## src/rtl/dmem_arbiter_pkg.sv

```systemverilog
// Shared types and codes for the two-port data-memory arbiter.
package dmem_arbiter_pkg;

    typedef enum logic [1:0] {
        IDLE  = 2'd0,
        GRANT = 2'd1,
        RWAIT = 2'd2,
        RDONE = 2'd3
    } arb_state_e;

    localparam logic [1:0] SZ_BYTE = 2'b01;
    localparam logic [1:0] SZ_HALF = 2'b10;
    localparam logic [1:0] SZ_WORD = 2'b11;

    // Command fields captured from the winning port at arbitration.
    typedef struct packed {
        logic        we;
        logic [1:0]  size;
        logic [31:0] wdata;
    } cmd_t;

endpackage

```

## src/rtl/dmem_arb_pick.sv

```systemverilog
// Combinational winner select: port 0 has priority unless port 1 is alone
// or has been starved long enough (force1).
module dmem_arb_pick (
    input  logic req0,
    input  logic req1,
    input  logic force1,
    output logic any,
    output logic win1
);

    assign any  = req0 | req1;
    assign win1 = req1 & (~req0 | force1);

endmodule

```

## src/rtl/dmem_arbiter.sv

```systemverilog
// Two-port arbiter in front of a single data memory. One transaction in
// flight; reads take GRANT -> RWAIT -> RDONE, writes commit in GRANT.
module dmem_arbiter
    import dmem_arbiter_pkg::*;
#(
    parameter int ADDR_WIDTH = 10,
    parameter int MAX_WAIT   = 4
) (
    input  logic                  clk,
    input  logic                  i_rst_n,
    input  logic                  i_req0,
    input  logic                  i_we0,
    input  logic [ADDR_WIDTH-1:0] i_addr0,
    input  logic [1:0]            i_size0,
    input  logic [31:0]           i_wdata0,
    output logic                  o_gnt0,
    output logic                  o_rvalid0,
    output logic [31:0]           o_rdata0,
    input  logic                  i_req1,
    input  logic                  i_we1,
    input  logic [ADDR_WIDTH-1:0] i_addr1,
    input  logic [1:0]            i_size1,
    input  logic [31:0]           i_wdata1,
    output logic                  o_gnt1,
    output logic                  o_rvalid1,
    output logic [31:0]           o_rdata1,
    output logic [ADDR_WIDTH-1:0] o_mem_waddr,
    output logic [ADDR_WIDTH-1:0] o_mem_raddr,
    output logic [1:0]            o_mem_size,
    output logic                  o_mem_wen,
    output logic                  o_mem_ren,
    output logic [31:0]           o_mem_din,
    input  logic [31:0]           i_mem_dout
);

    localparam int WCW = (MAX_WAIT < 1) ? 1 : $clog2(MAX_WAIT + 1);
    localparam logic [WCW-1:0] WAIT_MAX = WCW'(MAX_WAIT);

    arb_state_e            state, state_nx;
    cmd_t                  cmd_q, cmd_sel;
    logic [ADDR_WIDTH-1:0] addr_q, addr_sel;
    logic                  win1_q;
    logic [WCW-1:0]        wait_cnt;
    logic [1:0][31:0]      rdata_q;
    logic                  any, win1, arb;

    dmem_arb_pick u_pick (
        .req0   (i_req0),
        .req1   (i_req1),
        .force1 (wait_cnt == WAIT_MAX),
        .any    (any),
        .win1   (win1)
    );

    // An arbitration happens only on an IDLE cycle with something pending.
    assign arb      = (state == IDLE) && any;
    assign cmd_sel  = win1 ? '{we: i_we1, size: i_size1, wdata: i_wdata1}
                           : '{we: i_we0, size: i_size0, wdata: i_wdata0};
    assign addr_sel = win1 ? i_addr1 : i_addr0;

    // State register.
    always_ff @(posedge clk or negedge i_rst_n) begin
        if (!i_rst_n) state <= IDLE;
        else          state <= state_nx;
    end

    // Capture the winner's command; it drives the memory for the whole txn.
    always_ff @(posedge clk or negedge i_rst_n) begin
        if (!i_rst_n) begin
            cmd_q  <= '0;
            addr_q <= '0;
            win1_q <= 1'b0;
        end else if (arb) begin
            cmd_q  <= cmd_sel;
            addr_q <= addr_sel;
            win1_q <= win1;
        end
    end

    // Starvation counter for port 1: counts lost arbitrations, clears on win.
    always_ff @(posedge clk or negedge i_rst_n) begin
        if (!i_rst_n) begin
            wait_cnt <= '0;
        end else if (arb) begin
            if (win1)                              wait_cnt <= '0;
            else if (i_req1 && wait_cnt != WAIT_MAX) wait_cnt <= wait_cnt + 1'b1;
        end
    end

    // Read data lands in the winner's holding register; the other port keeps its value.
    always_ff @(posedge clk or negedge i_rst_n) begin
        if (!i_rst_n)              rdata_q <= '0;
        else if (state == RWAIT)   rdata_q[win1_q] <= i_mem_dout;
    end

    assign o_rdata0 = rdata_q[0];
    assign o_rdata1 = rdata_q[1];

    // Next state and memory/handshake outputs decoded from the state.
    always_comb begin
        state_nx    = state;
        o_gnt0      = 1'b0;
        o_gnt1      = 1'b0;
        o_rvalid0   = 1'b0;
        o_rvalid1   = 1'b0;
        o_mem_waddr = '0;
        o_mem_raddr = '0;
        o_mem_size  = '0;
        o_mem_wen   = 1'b0;
        o_mem_ren   = 1'b0;
        o_mem_din   = '0;
        case (state)
            IDLE: begin
                if (any) state_nx = GRANT;
            end
            GRANT: begin
                o_gnt0      = ~win1_q;
                o_gnt1      = win1_q;
                o_mem_waddr = addr_q;
                o_mem_raddr = addr_q;
                o_mem_size  = cmd_q.size;
                if (cmd_q.we) begin
                    o_mem_wen = 1'b1;
                    o_mem_din = cmd_q.wdata;
                    state_nx  = IDLE;
                end else begin
                    o_mem_ren = 1'b1;
                    state_nx  = RWAIT;
                end
            end
            RWAIT: begin
                // Memory output is valid only while raddr/ren stay put.
                o_mem_ren   = 1'b1;
                o_mem_raddr = addr_q;
                o_mem_size  = cmd_q.size;
                state_nx    = RDONE;
            end
            RDONE: begin
                o_rvalid0 = ~win1_q;
                o_rvalid1 = win1_q;
                state_nx  = IDLE;
            end
            default: state_nx = IDLE;
        endcase
    end

endmodule

```

## config.mk

```make
export PLATFORM = asap7
export DESIGN_NAME = dmem_arbiter
export DESIGN_NICKNAME = d
export VERILOG_FILES = /design/src/rtl/dmem_arbiter_pkg.sv /design/src/rtl/dmem_arb_pick.sv /design/src/rtl/dmem_arbiter.sv
export SDC_FILE = /design/constraint.sdc
export NUM_CORES = 1
export LEC_CHECK = 0
export BUFFER_PORTS_ARGS = -buffer_cell BUFx2_ASAP7_75t_R
export CAP_MARGIN = 0
export CORE_MARGIN = 1
export CORE_UTILIZATION = 42
export CORNER = TC
export CTS_BUF_LIST = BUFx4_ASAP7_75t_R
export DETAILED_ROUTE_END_ITERATION = 12
export PLACE_DENSITY = 0.82
export SYNTH_ARGS = -nofsm -noshare
export SYNTH_HDL_FRONTEND = slang
export SYNTH_HIERARCHICAL = 1
export SYNTH_MINIMUM_KEEP_SIZE = 0
export SYNTH_SLANG_ARGS = --single-unit
```

## constraint.sdc

```tcl
# times in ps, capacitances in fF
create_clock -name clk -period 390 [get_ports clk]
set_input_delay 39 -clock clk [delete_from_list [all_inputs] [get_ports clk]]
set_output_delay 39 -clock clk [all_outputs]
set_load 5 [all_outputs]
```

==> results of run 1 <==
[metal layers]
layer / up-vias / GRT usage, %
M2: 3731 / 19.6
M5: 0 / 3.17
M3: 539 / 16.8
M4: 124 / 5.22
M6: 0 / 0
M7: - / 0
M1: 2762 / -
[final timing paths]
| path | from | end | slack [ps] | depth (start not counted) |
|---|---|---|---|---|
| worst max-delay path | state[0] | o_mem_din[18] | 14 | 4 |
| worst min-delay path | i_wdata0[23] | cmd_q[23] | 4 | 4 |
| worst max register to register | state[1] | o_rdata1[17] | 65 | 6 |
| worst min register to register | cmd_q[13] | cmd_q[13] | 59 | 1 |
| max in group asynchronous | i_rst_n | cmd_q[4] | 299 | 3 |
| min in group asynchronous | i_rst_n | o_rdata1[16] | 11 | 3 |
[metrics by stage]
step | hold slack, ps | instances | instance area, sq um | power [W]
final | 4.03 | 1207 | 122 | 0.00217
after global routing | -0.244 | 1207 | 122 | 0.00225
after CTS | 0.0574 | 1150 | 118 | 0.00215
after detailed placement | 60.2 | 1060 | 110 | 0.00190
after global placement | 59.9 | 1060 | 110 | 0.00189
after floorplan | 17.8 | 738 | 92.7 | 0.00164
[cell usage in the layout, fill, tap and decap left out]
master / count
OR3x1: 3
INVx2: 2
XNOR2x2: 1
BUFx6f: 8
OAI21x1: 2
INVx4: 3
AO21x2: 3
OA21x2: 34
BUFx3: 6
OA211x2: 46
INVx1: 115
DFFASRHQNx1: 115
AOI21x1: 46
INVx5: 4
NOR2x1: 88
BUFx2: 360
OR2x4: 1
AO22x1: 1
AND3x1: 7
NAND3x1: 1
AO21x1: 34
AND4x1: 1
TIEHIx1: 115
INVx3: 5
AND3x2: 1
BUFx4: 19
NAND2x1: 79
INVx6: 1
[state kept, by name, indices dropped and copies added, names as in the netlist]
register	count
cmd_q	35
state	2
o_rdata1	32
o_rdata0	32
wait_cnt	3
addr_q	10
win1_q	1
[worst min-delay path: stages]
cell and delay, ps:
BUFx2 15, INVx1 6, OA211x2 24, AOI21x1 8
[kinds of logic (layout without fill, tap and decap cells)]
group / count (synthesis) / after routing / synth area share, %
buf+inv: 160 / 523 / 11.5
other cells: 1 / 115 / 0.0499
compound gates: 166 / 166 / 20.3
flops: 115 / 115 / 49.7
xor+xnor: 1 / 1 / 0.183
simple gates: 181 / 181 / 18.2
[timing repair]
| item | in CTS | in global routing |
|---|---|---|
| setup buffers | 0 | 3 |
| hold buffers | 58 | 54 |
| hold endpoints to repair | 79 | 52 |
| setup endpoints to repair | 0 | 27 |
[power by group]
group,switching (W),total (W),internal [W]
Clock,0.000141,0.000242,0.000101
Sequential,0.000160,0.000760,0.000600
Combinational,0.000699,0.00117,0.000470
Total,0.00100,0.00217,0.00117
[cell type report]
type,instances,share of cell area [%]
clock inverters,13,0.873
well taps,106,2.54
clock buffers,19,1.59
flip-flops and latches,115,35.8
repair buffers,374,22.9
tie cells,115,4.13
inverters,117,4.30
multi-input cells,348,27.9
==> impl_metrics.yaml, run 1 <==
critical_path:
  crit_type: "flop to output pin"
  path_buf_inv: 2
  worstPathRequired_ps: 351
  cpLargestDelayFamily: "flip-flops"
  cpMaxStageDelayCell: "DFFASRHQNx1"
  critPathCaptureType: "output pin"
  arrival_ps: 337
  path_max_fanout: 21
  crit_chain: "OR3x1 -> BUFx6f -> NOR2x1 -> BUFx2"
  cp_slowest_stage_delay_ps: 101
  start_kind: "flop"
sta:
  finalWorstSetupSlack_ps: 13.7
  finalClockSkew_ps: 4.98
  relSlewSlack_pct: 23.7
  drv_slew: 0
  fmax_ghz: 2.66
  hold_viol_final: 0
  tightest_slew_ps: 244
  finalSetupViolCount: 0
  fin_tns_setup_ps: 0
  fin_crit_ps: 376
  rsz0062_at_grt: "no"
  period_share_pct: 96.5
final_layout:
  n_antenna_cell: 0
  seq_area_sq_um: 43.6
  postLayoutCoreUtil_pct: 59.1
  nFillCells: 1025
  multi_input_area_sq_um: 34.0
  areaGrowthSynthToFinish_pct: 38.9
  drive_gt1_share_pct: 44.9
  nets: 1214
logic_synthesis:
  ys_seq_elements: 115
  ys_types: 25
  syn-cell-area_sq_um: 87.7
  syn_area_per_cell_sq_um: 0.141
  yosysSeqAreaShare_pct: 49.7
  synth_cells: 624
  synth-main-ff-cell: "DFFASRHQNx1"
  yosysTopAreaCell: "DFFASRHQNx1"
  synthDominantCellAreaShare_pct: 49.7
  synthTopCellsByArea: "DFFASRHQNx1, NOR2x1, NAND2x1"
  synth-async-reset-ratio_pct: 100
  yosysWarningCount: 33
  ys_top_cells_by_count: "DFFASRHQNx1, INVx1, NOR2x1"
floorplanning:
  start_util_pct: 42.5
  num_io_pins: 250
  die_w_um: 16.5
  row_count: 53
  dieHeight_um: 16.5
  die-area_sq_um: 271
  core_sq_um: 206
hold_path:
  hold_class: "input pin to flop"
detailed_routing:
  routedWlPerCell_um: 1.72
  first_pass_iters: 4
  drc: 0
  drt_iter0_drc: 164
  wl_m3_um: 971
  vias: 7156
  via_per_inst: 5.93
  wl_m2_um: 696
  wl_um: 2080
  highest_layer: "M5"
  m4_length_um: 310
  ant_nets: 0
global_routing:
  grt_util_all_layers_pct: 9.01
  grt_pass1_wl_um: 3150
  grt-ovfl-total: 0
  grt_pass1_vias: 6462
  grt_max_degree: 116
place:
  gp_congestion: 0.560
  dp_hpwl_um: 1460
  portBuffers: 249
  dp_slack_ps: 87.0
power_and_ir_drop:
  p_leak_nw: 84.5
  ir_drop_uv: 4740
  power-per-cell-area_mw_per_mm2: 17800
clocking:
  tritoncts: "built"
  clockBufferDepth: 2
  cts_resized: 0
  cts_num_sinks: 115
  htree_levels: 4
  numCtsBuffers: 17
  clk_pin_slew_worst_paths_ps: 21
  clock_latency_ps: 73
  cts_root_buf: "BUFx4"
run:
  maxCapViolCount: 0
run_status:
  status: "complete, no violations"
Note: power is estimated with default switching activity, not from simulation.
==> run 2: changes to the inputs <==
--- a/config.mk
+++ b/config.mk
@@ -7,12 +7,13 @@
 export LEC_CHECK = 0
 export BUFFER_PORTS_ARGS = -buffer_cell BUFx2_ASAP7_75t_R
 export CAP_MARGIN = 0
-export CORE_MARGIN = 1
+export CORE_MARGIN = 0.5
 export CORE_UTILIZATION = 42
 export CORNER = TC
 export CTS_BUF_LIST = BUFx4_ASAP7_75t_R
 export DETAILED_ROUTE_END_ITERATION = 12
 export PLACE_DENSITY = 0.82
+export SETUP_SLACK_MARGIN = 2.0
 export SYNTH_ARGS = -nofsm -noshare
 export SYNTH_HDL_FRONTEND = slang
 export SYNTH_HIERARCHICAL = 1
==> run 2 against run 1 <==
Sequential share of layout area is 0.31 points lower. Routed wire length is 3.0% lower. Non-clock buffer count is 15 higher. Register-to-register slack worse by 8 ps. Clock power is 2% lower. Maximum frequency is 1.9% higher. Combinational power hardly changed. Global-route usage is 0.89 points higher. Core utilization is 0.75 points higher.
==> impl_metrics.yaml, run 2 (synthesis gave the netlist of run 1 again) <==
run_status:
  status: "complete, no violations"
critical_path:
  worstPathRequired_ps: 351
  crit_end: "o_mem_din[22]"
  start_kind: "flop"
  crit_start: "state[1]"
  ff2ff_path_depth: 8
  path_max_fanout: 33
  arrival_ps: 330
  r2r_setup_slack_ps: 57
  reg2reg_from: "wait_cnt[2]"
  crit_type: "flop to output pin"
  critPathCaptureType: "output pin"
  r2r_end: "cmd_q[9]"
final_layout:
  drive_gt1_share_pct: 45.6
  areaGrowthSynthToFinish_pct: 40.1
  layout_common_cells: "BUFx2, INVx1, DFFASRHQNx1, TIEHIx1, NOR2x1"
  nFillCells: 1048
  n_antenna_cell: 0
  largest-register: "cmd_q"
  nets: 1229
  postLayoutCoreUtil_pct: 59.8
  largest_reg_flops: 35
  final_common_cell: "BUFx2"
detailed_routing:
  wl_m3_um: 975
  wl_um: 2020
  via_per_inst: 5.96
  vias: 7280
  m4_length_um: 284
  wl_m2_um: 690
  drc: 0
  first_pass_iters: 4
  routedWlPerCell_um: 1.65
  ant_nets: 0
  drt_iter0_drc: 188
clocking:
  clk_pin_slew_worst_paths_ps: 21
  numCtsBuffers: 17
  clockBufferDepth: 2
  htree_levels: 4
  clock_latency_ps: 72
  tritoncts: "built"
  cts_num_sinks: 115
  cts_resized: 0
  cts_root_buf: "BUFx4"
global_routing:
  grt-ovfl-total: 0
  grt_max_degree: 55
  grt_util_all_layers_pct: 9.90
  grt_pass1_wl_um: 3120
  grt_pass1_vias: 6560
run:
  maxCapViolCount: 0
sta:
  finalSetupViolCount: 0
  relSlewSlack_pct: 35.6
  finalClockSkew_ps: 5.06
  tightest_slew_ps: 206
  period_share_pct: 94.7
  fmax_ghz: 2.71
  drv_slew: 0
  fin_tns_setup_ps: 0
  hold_viol_final: 0
  fin_crit_ps: 369
  rsz0062_at_grt: "no"
place:
  gp_congestion: 0.561
  dp_hpwl_um: 1400
  portBuffers: 249
power_and_ir_drop:
  p_leak_nw: 85.8
  ir_drop_uv: 4460
  power-per-cell-area_mw_per_mm2: 17600
floorplanning:
  dieHeight_um: 15.5
  die-area_sq_um: 239
  core_sq_um: 206
  row_count: 53
  start_util_pct: 42.7
  num_io_pins: 250
  die_w_um: 15.5
hold_path:
  hold_class: "input pin to flop"
  hold_path_startpoint: "i_wdata0[5]"
[run 2: worst min path at each step]
stage	cells after the start	slack [ps]	endpoint
2_1_floorplan	0	18	addr_q[0]
3_3_place_gp	1	59	cmd_q[1]
3_5_place_dp	1	60	cmd_q[17]
4_1_cts	4	0.07	addr_q[5]
5_1_grt	4	-0.4	cmd_q[23]
6_report	4	5	cmd_q[5]
[run 2: final cells by class]
class / count / area, sq um / share of cell area (%)
Inverter: 117 / 5.23 / 4.26
Multi-Input combinational cell: 348 / 34.0 / 27.6
Tie cell: 115 / 5.03 / 4.09
Tap cell: 106 / 3.09 / 2.51
Timing Repair Buffer: 389 / 29.1 / 23.7
Clock inverter: 11 / 0.773 / 0.629
Sequential cell: 115 / 43.6 / 35.5
Clock buffer: 21 / 2.14 / 1.74
[run 2: critical path: stages (launching register included)]
cell and delay, ps:
DFFASRHQNx1 101, INVx5 19, OR3x1 34, BUFx6f 36, NOR2x1 23, BUFx2 32
[run 2: per-stage QoR]
stage	power (W)	cell area [sq um]	setup WS, ps	instances	hold slack (ps)
after floorplan	0.00164	92.7	109	738	17.8
after global placement	0.00189	111	87.7	1064	59.4
after detailed placement	0.00190	111	82.9	1064	60.0
after CTS	0.00214	118	21.8	1151	0.0710
after global routing	0.00224	123	6.46	1222	-0.404
final	0.00216	123	20.8	1222	4.73
[run 2: per-layer routing]
layer | share of wire (%) | GRT usage, %
M7 | 0 | 0
M6 | 0 | 0
M5 | 3.3 | 2.96
M4 | 14 | 5.76
M3 | 48 | 18.4
M2 | 34 | 21.8
[run 2: repair_timing]
item                                    4_1_cts  5_1_grt
endpoints found under the setup margin        0        0
hold buffers                                 55       71
setup buffers                                 0        0
endpoints found under the hold margin       113       63
[run 2: power breakdown]
group          switching (W)  internal, W
logic               0.000695     0.000470
clock network       0.000131     0.000105
registers           0.000159     0.000600
==> run 3: changes to the inputs <==
--- a/config.mk
+++ b/config.mk
@@ -11,6 +11,7 @@
 export CORE_UTILIZATION = 42
 export CORNER = TC
 export CTS_BUF_LIST = BUFx4_ASAP7_75t_R
+export CTS_CLUSTER_SIZE = 12
 export DETAILED_ROUTE_END_ITERATION = 12
 export PLACE_DENSITY = 0.82
 export SETUP_SLACK_MARGIN = 2.0
==> constraint.sdc (replaced) <==
# times in ps, capacitances in fF
create_clock -name clk -period 363 [get_ports clk]
set_input_delay 36.3 -clock clk [delete_from_list [all_inputs] [get_ports clk]]
set_output_delay 36.3 -clock clk [all_outputs]
set_load 5 [all_outputs]
==> run 3 against run 2 <==
Worst hold slack got worse by 0.48 ps. First-iteration DRC count decreased by 18%. Clock power about the same. Core utilization increased by 1.4 points. Worst setup slack got worse by 5.3 ps. Non-clock buffer count increased by 42. Power increased by 8.3%.
==> impl_metrics.yaml, run 3 (synthesis gave the netlist of run 1 again) <==
final_layout:
  multi_input_area_sq_um: 34.0
  areaGrowthSynthToFinish_pct: 43.4
  nFillCells: 1027
  largest-register: "cmd_q"
  final_common_cell: "BUFx2"
  seq_area_sq_um: 43.6
  nets: 1271
  layout_common_cells: "BUFx2, INVx1, DFFASRHQNx1, TIEHIx1, NOR2x1"
  drive_gt1_share_pct: 47.6
  n_antenna_cell: 0
  largest_reg_flops: 35
  final_cell_area_sq_um: 126
floorplanning:
  die-area_sq_um: 239
  die_w_um: 15.5
  start_util_pct: 42.7
  core_sq_um: 206
  num_io_pins: 250
  row_count: 53
  dieHeight_um: 15.5
run_status:
  status: "complete, no violations"
hold_path:
  hold_class: "input pin to flop"
detailed_routing:
  wl_m3_um: 1060
  routedWlPerCell_um: 1.69
  vias: 7569
  drc: 0
  first_pass_iters: 4
  drt_iter0_drc: 154
  ant_nets: 0
  m4_length_um: 292
  wl_m2_um: 710
  highest_layer: "M5"
  wl_um: 2130
  via_per_inst: 5.99
clocking:
  htree_levels: 4
  numCtsBuffers: 17
  clockBufferDepth: 2
  tritoncts: "built"
  cts_root_buf: "BUFx4"
  cts_num_sinks: 115
  clock_latency_ps: 72
  clk_pin_slew_worst_paths_ps: 20
sta:
  fmax_ghz: 2.88
  relSlewSlack_pct: 33.4
  rsz0062_at_grt: "no"
  fin_tns_setup_ps: 0
  period_share_pct: 95.7
  finalSetupViolCount: 0
  finalClockSkew_ps: 5.26
  tightest_slew_ps: 213
  drv_slew: 0
  hold_viol_final: 0
  fin_crit_ps: 347
critical_path:
  crit_type: "flop to output pin"
  start_kind: "flop"
  path_max_fanout: 33
  worstPathRequired_ps: 327
  critPathCaptureType: "output pin"
  arrival_ps: 311
power_and_ir_drop:
  p_leak_nw: 88.7
  ir_drop_uv: 5420
  power-per-cell-area_mw_per_mm2: 18600
place:
  place_area_sq_um: 111
  dp_hpwl_um: 1390
  portBuffers: 249
  gp_congestion: 0.574
global_routing:
  grt-ovfl-total: 0
  grt_pass1_wl_um: 3240
  grt_pass1_vias: 6845
  grt_util_all_layers_pct: 10.3
  grt_max_degree: 75
run:
  maxCapViolCount: 0
run 3: cell count changes in the layout (fill, tap and decap cells not counted), sizes merged:
cell | previous run | this run
BUF | 410 | 449
INV | 128 | 130
run 3: metrics by stage:
| stage | std cells | hold WS, ps | util [%] | total power (W) | setup slack, ps |
|---|---|---|---|---|---|
| after global placement | 1063 | 59.3 | 53.9 | 0.00202 | 70.2 |
| final | 1263 | 4.25 | 61.2 | 0.00234 | 15.6 |
| after floorplan | 738 | 15.1 | - | 0.00177 | 81.8 |
| after CTS | 1207 | 0.00731 | 59.2 | 0.00232 | 5.04 |
| after detailed placement | 1063 | 58.8 | 53.9 | 0.00204 | 66.5 |
| after global routing | 1263 | 0.0530 | 61.2 | 0.00241 | 7.53 |
run 3: metal layers:
metal  global-route usage (%)  vias to the layer above
M6                          0                        0
M7                          0                        -
M5                       2.90                        0
M4                       4.91                      122
M3                       20.5                      632
M2                       22.4                     3940
M1                          -                     2875
run 3: worst paths after layout:
path,cells after the start,start,endpoint,slack [ps]
setup / recovery,6,state[1],o_mem_din[9],16
hold / removal,4,i_wdata1[12],cmd_q[12],4
setup reg to reg,8,wait_cnt[2],cmd_q[22],36
hold reg to reg,1,cmd_q[18],cmd_q[18],59
max in group asynchronous,4,i_rst_n,cmd_q[8],257
min in group asynchronous,3,i_rst_n,o_rdata0[4],5
run 3: worst max-delay path, cell delays in order, from the launching register on:
cell	delay, ps
DFFASRHQNx1	56
BUFx3	27
INVx5	11
OR3x1	32
BUFx6f	27
NOR2x1	23
BUFx2	33
run 3: where the power goes:
group	internal (W)	leakage, nW	switching [W]	total, W
clock network	0.0000991	2.99	0.000141	0.000240
registers	0.000645	20.7	0.000163	0.000808
logic	0.000524	65.1	0.000767	0.00129
run 3: repair_timing:
action | 4_1_cts | 5_1_grt
gates resized for setup | 0 | 1
setup buffers | 3 | 3
setup endpoints to repair | 39 | 28
hold endpoints to repair | 144 | 60
hold buffers | 110 | 53
run 3: cell type report:
| cell class | count | share of cell area, % |
|---|---|---|
| Multi-Input combinational cell | 348 | 27.0 |
| Sequential cell | 115 | 34.6 |
| Tap cell | 106 | 2.46 |
| Clock inverter | 13 | 0.684 |
| Tie cell | 115 | 4.00 |
| Clock buffer | 18 | 1.46 |
| Inverter | 117 | 4.16 |
| Timing Repair Buffer | 431 | 25.6 |
